<file path="src/rtl/io_uart_tx_if.sv">
// Processor I/O bus slice seen by the UART transmitter: ADDR/Dout/W in, serial line and status out.
interface io_uart_tx_if;
  logic [8:0] ADDR;
  logic [8:0] Dout;
  logic       W;
  logic       tx;
  logic [8:0] status;
  logic       drop;

  modport master (output ADDR, Dout, W, input tx, status, drop);
  modport slave  (input ADDR, Dout, W, output tx, status, drop);
endinterface

</file>
<file path="src/rtl/io_uart_tx.sv">
// Memory-mapped serial transmitter: FIFO-buffered 9-bit frames with a programmable bit period.
// Optional even-parity bit enabled by defining IO_UART_TX_PARITY_EN.
module io_uart_tx #(
  parameter int unsigned FIFO_DEPTH   = 4,
  parameter int unsigned CLKS_PER_BIT = 16
) (
  input logic         clk,
  input logic         resetn,
  io_uart_tx_if.slave bus
);

  localparam int unsigned PtrW   = (FIFO_DEPTH > 1) ? $clog2(FIFO_DEPTH) : 1;
  localparam int unsigned CntW   = $clog2(FIFO_DEPTH) + 1;
  localparam logic [8:0]  DivRst = 9'(CLKS_PER_BIT - 1);

`ifdef IO_UART_TX_PARITY_EN
  typedef enum logic [2:0] {StIdle, StStart, StData, StParity, StStop} state_e;
`else
  typedef enum logic [1:0] {StIdle, StStart, StData, StStop} state_e;
`endif

  state_e            state_q;
  logic [8:0]        mem_q [FIFO_DEPTH];
  logic [PtrW-1:0]   wptr_q, rptr_q;
  logic [CntW-1:0]   count_q;
  logic [8:0]        div_q, div_sh_q, bit_cnt_q, shift_q;
  logic [3:0]        idx_q;
  logic              tx_q, drop_q;
`ifdef IO_UART_TX_PARITY_EN
  logic              par_q;
`endif

  logic sel, wr_data, wr_ctrl, full, busy, push, pop, period_end;
  logic [8:0] head;
  logic unused_addr;

  // ADDR[6:1] are ignored so the register window aliases across the block.
  assign unused_addr = ^bus.ADDR[6:1];
  assign sel        = bus.ADDR[8] & ~bus.ADDR[7];
  assign wr_data    = sel & bus.W & ~bus.ADDR[0];
  assign wr_ctrl    = sel & bus.W & bus.ADDR[0];
  assign full       = (count_q == CntW'(FIFO_DEPTH));
  assign busy       = (state_q != StIdle);
  assign period_end = (bit_cnt_q == '0);
  assign head       = mem_q[rptr_q];

  // Pop from idle, or at the end of a stop bit so frames run back-to-back.
  assign pop  = (count_q != '0) & ((state_q == StIdle) | ((state_q == StStop) & period_end));
  assign push = wr_data & (~full | pop);

  assign bus.tx     = tx_q;
  assign bus.drop   = drop_q;
  assign bus.status = {4'b0, 3'(count_q), full, busy};

  always_ff @(posedge clk) begin
    if (push) mem_q[wptr_q] <= bus.Dout;
  end

  always_ff @(posedge clk or negedge resetn) begin
    if (!resetn) begin
      wptr_q  <= '0;
      rptr_q  <= '0;
      count_q <= '0;
      drop_q  <= 1'b0;
      div_q   <= DivRst;
    end else begin
      if (push) wptr_q <= wptr_q + PtrW'(1);
      if (pop)  rptr_q <= rptr_q + PtrW'(1);
      if (push && !pop)      count_q <= count_q + CntW'(1);
      else if (pop && !push) count_q <= count_q - CntW'(1);
      drop_q <= wr_data & full & ~pop;
      if (wr_ctrl) div_q <= bus.Dout;
    end
  end

  always_ff @(posedge clk or negedge resetn) begin
    if (!resetn) begin
      state_q   <= StIdle;
      tx_q      <= 1'b1;
      shift_q   <= '0;
      idx_q     <= '0;
      bit_cnt_q <= '0;
      div_sh_q  <= DivRst;
`ifdef IO_UART_TX_PARITY_EN
      par_q     <= 1'b0;
`endif
    end else begin
      unique case (state_q)
        StIdle: begin
          if (pop) begin
            state_q   <= StStart;
            tx_q      <= 1'b0;
            shift_q   <= head;
            div_sh_q  <= div_q;
            bit_cnt_q <= div_q;
`ifdef IO_UART_TX_PARITY_EN
            par_q     <= ^head;
`endif
          end
        end
        StStart: begin
          if (period_end) begin
            state_q   <= StData;
            tx_q      <= shift_q[0];
            idx_q     <= '0;
            bit_cnt_q <= div_sh_q;
          end else begin
            bit_cnt_q <= bit_cnt_q - 9'd1;
          end
        end
        StData: begin
          if (period_end) begin
            bit_cnt_q <= div_sh_q;
            if (idx_q == 4'd8) begin
`ifdef IO_UART_TX_PARITY_EN
              state_q <= StParity;
              tx_q    <= par_q;
`else
              state_q <= StStop;
              tx_q    <= 1'b1;
`endif
            end else begin
              idx_q   <= idx_q + 4'd1;
              shift_q <= shift_q >> 1;
              tx_q    <= shift_q[1];
            end
          end else begin
            bit_cnt_q <= bit_cnt_q - 9'd1;
          end
        end
`ifdef IO_UART_TX_PARITY_EN
        StParity: begin
          if (period_end) begin
            state_q   <= StStop;
            tx_q      <= 1'b1;
            bit_cnt_q <= div_sh_q;
          end else begin
            bit_cnt_q <= bit_cnt_q - 9'd1;
          end
        end
`endif
        StStop: begin
          if (period_end) begin
            if (pop) begin
              state_q   <= StStart;
              tx_q      <= 1'b0;
              shift_q   <= head;
              div_sh_q  <= div_q;
              bit_cnt_q <= div_q;
`ifdef IO_UART_TX_PARITY_EN
              par_q     <= ^head;
`endif
            end else begin
              state_q <= StIdle;
              tx_q    <= 1'b1;
            end
          end else begin
            bit_cnt_q <= bit_cnt_q - 9'd1;
          end
        end
        default: state_q <= StIdle;
      endcase
    end
  end

endmodule

</file>
<file path="src/flat_wrapper.sv">
// flat-port wrapper written by rule: the top's interface ports become plain ports
module io_uart_tx_flat 
#(
  parameter int unsigned FIFO_DEPTH   = 4,
  parameter int unsigned CLKS_PER_BIT = 16
)
  (clk, resetn, bus_ADDR, bus_Dout, bus_W, bus_tx, bus_status, bus_drop);
  io_uart_tx_if bus_i ();
  input logic clk;
  input logic resetn;
  input wire logic [$bits(bus_i.ADDR)-1:0] bus_ADDR;
  input wire logic [$bits(bus_i.Dout)-1:0] bus_Dout;
  input wire logic [$bits(bus_i.W)-1:0] bus_W;
  output wire logic [$bits(bus_i.tx)-1:0] bus_tx;
  output wire logic [$bits(bus_i.status)-1:0] bus_status;
  output wire logic [$bits(bus_i.drop)-1:0] bus_drop;
  assign bus_i.ADDR = bus_ADDR;
  assign bus_i.Dout = bus_Dout;
  assign bus_i.W = bus_W;
  assign bus_tx = bus_i.tx;
  assign bus_status = bus_i.status;
  assign bus_drop = bus_i.drop;
  io_uart_tx #(.FIFO_DEPTH(FIFO_DEPTH), .CLKS_PER_BIT(CLKS_PER_BIT)) u_core (.clk(clk), .resetn(resetn), .bus(bus_i));
endmodule
</file>
<file path="config.mk">
export PLATFORM = ihp-sg13g2
export DESIGN_NAME = io_uart_tx_flat
export DESIGN_NICKNAME = d
export VERILOG_FILES = /design/src/rtl/io_uart_tx_if.sv /design/src/rtl/io_uart_tx.sv /design/src/flat_wrapper.sv
export SDC_FILE = /design/constraint.sdc
export NUM_CORES = 1
export LEC_CHECK = 0
export ABC_AREA = 1
export CORE_UTILIZATION = 35
export CTS_CLUSTER_DIAMETER = 120
export DETAILED_ROUTE_END_ITERATION = 16
export DONT_BUFFER_PORTS = 1
export SYNTH_ARGS = -nofsm -noshare
export SYNTH_HDL_FRONTEND = slang
export SYNTH_SLANG_ARGS = --single-unit
</file>
<file path="constraint.sdc">
create_clock -name clk -period 1.9 [get_ports clk]
set_input_delay 0.285 -clock clk [delete_from_list [all_inputs] [get_ports clk]]
set_output_delay 0.285 -clock clk [all_outputs]
set_load 0.01 [all_outputs]
</file>
* Yosys cells after proc, flatten, opt, wreduce, memory -nomap -nowiden
Memory sizes are Yosys's and may differ from the RTL's. Index checks and enable logic that the tools add are counted.
Storage, ports and cells: word-level logic and storage cells 96, bits in latches 0, ROM bits 0, RAM bits 36, memories 1, output and inout bits 11, bits of input ports 21, register bits after elaboration 51
Cells by class: add/subtract/negate cells 6, div/mod/pow operators 0, equality and inequality tests 11, reductions and logical operators 18, multiply operators 0, shift operators 0, $lt $le $gt $ge 0, mux-type cells 34, bitwise logic cells 15
Memory list:
- u_core.mem_q | words 4, width 9, read ports 1, clocked after Yosys merged registers in 0, write ports 1, RTL line io_uart_tx.sv:23 | logic [8:0] mem_q [FIFO_DEPTH];
Operator list (count):
- $mux W9 | 9
- $pmux W9 S3 | 2
- $pmux W9 S2 | 1
- $mux W4 | 3
- $reduce_and A4 Y1 | 3
- $mux W2 | 5
- $ne A2 B1 Y1 const B | 5
- $and A1 B1 Y1 | 9
- $logic_not A9 Y1 | 1
- $mux W1 | 9
- $sub A9 B1 Y9 const B | 1
- $pmux W2 S4 | 1
- $pmux W4 S2 | 1
- $reduce_bool A2 Y1 | 4
- $mux W3 | 2
- $reduce_bool A3 Y1 | 2
- $reduce_and A5 Y1 | 1
- $add A2 B1 Y2 const B | 2
- $add A4 B1 Y4 const B | 1
- $eq A2 B2 Y1 const B | 2
- $eq A4 B4 Y1 const B | 1
- $not A1 Y1 | 4
- $pmux W1 S4 | 1
- $add A3 B1 Y3 const B | 1
- other kinds (10) | 13

* Depth between registers and ports, before layout
Gate-level depths: netlist (run 1).
depth in word-level cells 10, mapped depth 13, depth with buffers taken out 12

* Worst setup path before layout (run 1)
Ideal clock, no wire load.
path kind reg-to-reg, start register u_core.bit_cnt_q[1], end memory u_core.mem_q[0][7], buffers on the path 1, setup time 0.126 ns, data arrival time 1.491 ns, period minus slack after synthesis 1.617 ns, data required time 1.774 ns, stages on the path, launching flop included 13, setup slack 0.283 ns, path through dfrbpq_1 > nor2_2 > nand4_1 > nor3_2 > nand3_1 > nand2_2 > nand2_2 > nand2_2 > nand2_2 > nor3_2 > buf_8 > nand2_1 > o21ai_1
Between the ends: longest elaborated chain between the ends 8
Ends and longest elaborated chain:
- from (decl) | RTL line io_uart_tx.sv:26 | logic [8:0] div_q, div_sh_q, bit_cnt_q, shift_q;
- from (signal assigned) | RTL line io_uart_tx.sv:95 | bit_cnt_q <= div_q;
- from (signal assigned) | RTL line io_uart_tx.sv:106 | bit_cnt_q <= div_sh_q;
- from (signal assigned) | RTL line io_uart_tx.sv:108 | bit_cnt_q <= bit_cnt_q - 9'd1;
- $logic_not A9 Y1 | RTL line io_uart_tx.sv:44 | assign period_end = (bit_cnt_q == '0);
- $and A1 B1 Y1 | RTL line io_uart_tx.sv:48 | assign pop = (count_q != '0) & ((state_q == StIdle) | ((state_q == StStop) & period_end));
- $or A1 B1 Y1 | RTL line io_uart_tx.sv:48
- $and A1 B1 Y1 | RTL line io_uart_tx.sv:48
- $or A1 B1 Y1 | RTL line io_uart_tx.sv:49 | assign push = wr_data & (~full | pop);
- $and A1 B1 Y1 | RTL line io_uart_tx.sv:49
- $mux W1 | RTL line io_uart_tx.sv:56 | if (push) mem_q[wptr_q] <= bus.Dout;
- $mux W1 (implied by the code) | RTL line io_uart_tx.sv:56
- to (decl) | RTL line io_uart_tx.sv:23
Every way passes these cells.

* Worst setup path in the final report (run 1)
start register u_core.bit_cnt_q[1], end memory u_core.mem_q[0][2]
The elaborated chain is that of the path after synthesis.

==> results of run 1 <==
-- area by class of cell --
| cell class | count | share of cell area, % |
|---|---|---|
| inverters | 74 | 4.563 |
| tie cells | 40 | 3.289 |
| multi-input cells | 300 | 30.01 |
| clock inverters | 9 | 0.5550 |
| repair buffers | 48 | 4.789 |
| clock buffers | 17 | 8.489 |
| flip-flops and latches | 87 | 48.30 |
-- power by group through the flow --
stage                     logic [uW]  registers [uW]  clock network (uW)
after floorplan                 1280            3740                   0
after global placement          1610            3820                   0
after detailed placement        1660            3830                   0
after CTS                       1670            3810                1890
after global routing            1940            3870                1960
final                           1690            3810                1850
-- logic make-up after synthesis --
family	Yosys count	synth area share (%)
buffers and inverters	96	7.891
flip-flops	87	56.69
AO/OA/AOI/OAI	130	16.12
AND/OR/NAND/NOR	161	17.38
other	2	0.1931
XOR/XNOR	9	1.738
-- flip-flops by register name, summed over array words and instances, names as in the netlist, 3 cells and up --
signal / count
u_core.div_sh_q: 9
u_core.div_q: 9
u_core.mem_q: 36
u_core.idx_q: 4
u_core.count_q: 3
u_core.shift_q: 9
u_core.bit_cnt_q: 9
-- Yosys cell counts, types with 6 or more instances --
cell type and count:
a21oi_1 31, a22oi_1 6, buf_1 19, dfrbpq_1 87, inv_1 74, nand2_1 86, nand2_2 6, nand3_1 20
nor2_1 27, nor3_1 6, o21ai_1 89, xnor2_1 9
-- per-layer routing --
layer / GRT usage [%] / share of wire [%] / vias up
Metal1: - / - / 1771
Metal2: 13.96 / 57 / 1501
Metal3: 7.945 / 42 / 38
Metal4: 0 / 1.1 / 0
Metal5: 0 / 0 / -
-- metrics by stage --
stage               hold WS, ns  instance area, sq um
detailed placement       0.2806                  7860
finish                  0.06410                  8827
global route            0.02076                  8827
CTS                     0.05809                  8658
global placement         0.2786                  7860
floorplan                0.2679                  7795
-- worst max-delay path, stage by stage, from the launching register on --
cell,delay (ns)
dfrbpq_1,0.20
nor2_2,0.08
nand4_1,0.18
nor3_2,0.18
nand3_1,0.18
nand2_2,0.07
nand2_2,0.08
nand2_2,0.07
nand2_2,0.10
nor3_2,0.16
buf_2,0.13
buf_1,0.14
nand2_1,0.08
o21ai_1,0.04
-- placed cells by master, fill, tap and decap left out, types with 6 or more instances in the layout --
cell	synthesis	routed
a21oi_1	31	31
a22oi_1	6	6
buf_1	19	35
buf_16	0	16
buf_2	0	7
dfrbpq_1	87	86
inv_1	74	83
nand2_1	86	86
nand2_2	6	6
nand3_1	20	20
nor2_1	27	27
nor3_1	6	6
o21ai_1	89	89
tiehi	1	36
xnor2_1	9	9
-- path summary, 6_finish.rpt --
kind,end,depth (start not counted),from
worst max-delay path,u_core.mem_q[0][2],13,u_core.bit_cnt_q[1]
worst min-delay path,u_core.div_q[1],1,bus_Dout[1]
worst max register to register,u_core.mem_q[0][2],13,u_core.bit_cnt_q[1]
worst min register to register,u_core.mem_q[2][1],2,u_core.mem_q[2][1]
max in group asynchronous,u_core.shift_q[7],0,resetn
min in group asynchronous,u_core.bit_cnt_q[1],0,resetn
-- what timing repair did --
item,CTS,global route
hold buffers,0,0
setup endpoints to repair,0,31
setup buffers,0,17
gates resized for setup,0,8
==> results.json, run 1 <==
{
  "status": "complete, but fails checks",
  "violations": "fanout limit",
  "via_count": 3310,
  "cp.required_ns": 2.08,
  "gp_congestion": 0.4481,
  "clock_path_buffers": 2,
  "syn_area_sq_um": 7519,
  "maxSlewHeadroom_pct": 85.39,
  "seqPwrFrac_pct": 51.8,
  "antenna_found_initial": 0,
  "dieHeight_um": 181.6,
  "first_pass_iters": 4,
  "multiInputGateArea_sq_um": 2649,
  "cp_max_fo": 6,
  "cts_buffers": 17,
  "ys_ff_latch": 87,
  "crit_type": "reg -> reg",
  "synth_cell_types": 25,
  "wire_per_inst_um": 21.82,
  "worst_pin_slew_ns": 0.3663,
  "power_leakage_uw": 0.8025,
  "initial_utilization_pct": 35.87,
  "globalRouteOverflowTotal": 0,
  "start_kind": "flop",
  "n_antenna_cell": 0,
  "p_sw_share_pct": 26.02,
  "row_count": 38,
  "tritoncts": "built",
  "clk_latency_ns": 0.31,
  "die_w_um": 181.6,
  "yosys.area.top_type_share_pct": 56.69,
  "drive_above_1_share_pct": 7.304,
  "min_period_ns": 1.815,
  "ys_seq_area_share_pct": 56.69,
  "grt_pass1_wl_um": 20070,
  "cts.sinks": 87,
  "p_clk_share_pct": 25.2,
  "worstPathArrival_ns": 1.99,
  "wirelength_um": 12550,
  "power.density_nw_per_um2": 834.1,
  "die-area_sq_um": 32970,
  "finalPower_uw": 7363,
  "p_int_uw": 5446,
  "wl_metal4_um": 135,
  "endpoint_kind": "flop",
  "drtIter0Drc": 159,
  "fmax_mhz": 550.9,
  "drv_cap": 0,
  "comb_power_share_pct": 23.0,
  "fin_worst_skew_ns": 0.01783,
  "peakVddDrop_uv": 9826,
  "ys.flop_type": "dfrbpq_1",
  "grt_max_degree": 52,
  "dp_cells": 532,
  "grt_pass1_vias": 3269,
  "path_clk_slew_ns": 0.03,
  "tap_cells": 0,
  "grt_usage_pct": 5.303,
  "via_per_inst": 5.757,
  "drc": 0,
  "dpl.hpwl_um": 9177,
  "hold_violations": 0,
  "final_max_slew_viol_count": 0,
  "synth_area_leaders": "dfrbpq_1 57%, o21ai_1 11%, nand2_1 8.3%",
  "drv_fanout": 1,
  "h-tree-depth": 4,
  "hp-class": "in -> reg",
  "setup_viol": 0,
  "coreArea_sq_um": 20960,
  "nets": 589,
  "layout_setup_ws_ns": 0.08494,
  "netlist_instances": 485,
  "layoutNonFillerInstCount": 575,
  "pin_count": 32,
  "switching_power_uw": 1916,
  "fin_crit_sh_pct": 95.53,
  "utilization_pct": 42.11,
  "seqCellArea_sq_um": 4264,
  "cts-root-buf": "buf_8",
  "dr_wl_metal3_um": 5223,
  "finalSetupTns_ns": 0,
  "wl_metal2_um": 7188,
  "r2r_setup_slack_ns": 0.08,
  "drtAntennaViolNets": 0,
  "ys_warn_count": 1,
  "port_buffers": 0,
  "areaGrowthSynthToFinish_pct": 17.40,
  "synth_area_leader_cell": "dfrbpq_1",
  "n_fill_cell": 1297,
  "dp_slack_ns": 0.08452,
  "syn_area_per_cell_sq_um": 15.50
}
(Power assumes the default switching activity.)
==> run 2: changes to the inputs <==
Settings changed: ABC_AREA 1 to not set.
Clock period 1.9 ns to 1.6 ns, I/O delays scaled along.
==> run 2 against run 1 <==
Net effect: sequential share of layout area down 0.36 points; final cell count down 22%; maximum frequency up 22%; via count down 12%; wire length down 3.4%; power up 17%; synthesized area up 3.3%; the flow still finishes with violations (fanout limit); register-to-register slack better by 0.03 ns; critical endpoint is now u_core.mem_q[1][8]; critical path depth down 7; largest power group unchanged.
==> results.json, run 2 <==
{
  "synth_area_leaders": "dfrbpq_1 55%, mux2_1 15%, mux4_1 4.4%",
  "syn_area_sq_um": 7767,
  "final_max_slew_viol_count": 0,
  "fin_worst_skew_ns": 0.007229,
  "min_period_ns": 1.489,
  "status": "complete, but fails checks",
  "setup.worst_path.start": "u_core.bit_cnt_q[1]",
  "ys.flop_type": "dfrbpq_1",
  "row_count": 39,
  "worst_pin_slew_ns": 0.3081,
  "die_w_um": 184.0,
  "clock_path_buffers": 2,
  "ys_seq_area_share_pct": 54.87,
  "drc": 0,
  "wirelength_um": 12120,
  "tap_cells": 0,
  "nets": 461,
  "crit_type": "reg -> reg",
  "first_pass_iters": 4,
  "rsz0062_at_grt": "no",
  "grt_pass1_wl_um": 19850,
  "dpl.hpwl_um": 8890,
  "peakVddDrop_uv": 9154,
  "h-tree-depth": 4,
  "fmax_mhz": 671.7,
  "gp_congestion": 0.4560,
  "synth_cell_types": 32,
  "path_clk_slew_ns": 0.03,
  "endpoint_kind": "flop",
  "ys_warn_count": 1,
  "n_fill_cell": 1273,
  "cts.sinks": 87,
  "grt_pass1_vias": 3026,
  "n_antenna_cell": 0,
  "setup_viol": 0,
  "port_buffers": 0,
  "drtIter0Drc": 182,
  "fin_crit_sh_pct": 93.04,
  "drive_above_1_share_pct": 6.264,
  "yosys.area.top_type_share_pct": 54.87,
  "cp.required_ns": 1.77,
  "initial_utilization_pct": 35.52,
  "largest_reg_flops": 36,
  "layout_commonest_cell": "dfrbpq_1",
  "die-area_sq_um": 33850,
  "synth_most_common_cell": "dfrbpq_1",
  "layout_common_cells": "87 x dfrbpq_1, 65 x mux2_1, 36 x tiehi",
  "worstPathArrival_ns": 1.66,
  "ys_ff_latch": 87,
  "dieHeight_um": 184.0,
  "synth_area_leader_cell": "dfrbpq_1",
  "rr_startpoint": "u_core.bit_cnt_q[1]",
  "grt_max_degree": 52,
  "hp-class": "in -> reg",
  "areaGrowthSynthToFinish_pct": 14.44,
  "clk_latency_ns": 0.29,
  "violations": "fanout limit",
  "cp_max_fo": 8,
  "synthTopCellsByCount": "87 x dfrbpq_1, 65 x mux2_1, 25 x o21ai_1, 22 x buf_1, 21 x nand2_1",
  "syn_area_per_cell_sq_um": 20.60,
  "globalRouteOverflowTotal": 0,
  "maxSlewHeadroom_pct": 87.71,
  "grt_usage_pct": 5.157,
  "coreArea_sq_um": 21870,
  "drtAntennaViolNets": 0,
  "multiInputGateArea_sq_um": 3117,
  "antenna_found_initial": 0,
  "power_leakage_uw": 0.8746,
  "tritoncts": "built",
  "power.density_nw_per_um2": 965.1,
  "layoutNonFillerInstCount": 447,
  "via_per_inst": 6.499,
  "largest_register": "u_core.mem_q",
  "wire_per_inst_um": 27.10,
  "dp_cells": 416,
  "hold_violations": 0,
  "seqCellArea_sq_um": 4262,
  "drv_fanout": 1,
  "finalPower_uw": 8578,
  "finalSetupTns_ns": 0,
  "cts_buffers": 17,
  "cts-root-buf": "buf_8",
  "via_count": 2905,
  "start_kind": "flop",
  "drv_cap": 0,
  "netlist_instances": 377,
  "hp-start": "bus_Dout[3]",
  "pin_count": 32
}
==> run 2: cell count changes after synthesis, moves of 9 or more <==
cell	before	now
inv_1	74	17
nand2_1	86	21
a21oi_1	31	17
mux2_1	0	65
mux4_1	0	9
o21ai_1	89	25
==> run 2: what timing repair did <==
action | in CTS | in global routing
setup endpoints to repair | 0 | 25
setup buffers | 0 | 3
resized for setup | 0 | 2
hold buffers | 0 | 2
hold endpoints to repair | 0 | 2
==> run 2: logic make-up (layout without fill, tap and decap cells) <==
group	count (synthesis)	in the layout	share of synthesized area (%)
muxes	74	74	19.60
AOI/OAI and AO/OA	55	55	7.029
xor gates and xnor gates	8	8	1.495
buffers and inverters	49	81	4.976
other	2	40	0.1869
and+or+nand+nor	102	102	11.84
DFF	87	87	54.87
==> run 2: critical path, stage by stage (launching register included) <==
cell	delay, ns
dfrbpq_1	0.23
nor4_2	0.19
nand4_1	0.19
nand3_1	0.19
nand4_1	0.20
buf_2	0.20
mux2_1	0.16
==> run 2: final timing paths <==
kind                                      end  slack (ns)  cells after the start
min reg2reg                u_core.div_sh_q[5]        0.30                      2
max reg2reg                u_core.mem_q[1][8]        0.11                      6
max in group asynchronous   u_core.shift_q[4]        1.50                      0
min in group asynchronous    u_core.wptr_q[1]        0.05                      0
min                           u_core.div_q[3]        0.02                      1
max                        u_core.mem_q[1][8]        0.11                      6
==> run 2: power by group <==
group | switching (uW) | internal, uW
clock | 670 | 1510
combinational | 796 | 1040
sequential | 395 | 4160
==> run 2: cell type report <==
type	count	share of cell area (%)
flip-flops and latches	87	47.95
inverters	17	1.041
multi-input cells	239	35.07
repair buffers	38	3.695
tie cells	40	3.266
clock inverters	9	0.5511
clock buffers	17	8.430
==> run 2: stage by stage <==
step | instance area (sq um) | util (%) | hold WS [ns] | setup WS [ns]
floorplan | 8043 | - | 0.2746 | 0.2054
global placement | 8023 | 36.69 | 0.2924 | 0.1242
detailed placement | 8023 | 36.69 | 0.2958 | 0.09550
CTS | 8822 | 40.35 | 0.002455 | 0.06997
global route | 8889 | 40.65 | 0.01461 | 0.0002214
finish | 8889 | 40.65 | 0.02486 | 0.1113
==> run 2: layer usage <==
| layer | routed length [um] | GRT usage (%) |
|---|---|---|
| Metal5 | 0 | 0 |
| Metal4 | 674 | 0.2125 |
| Metal3 | 4993 | 7.468 |
| Metal2 | 6447 | 13.65 |
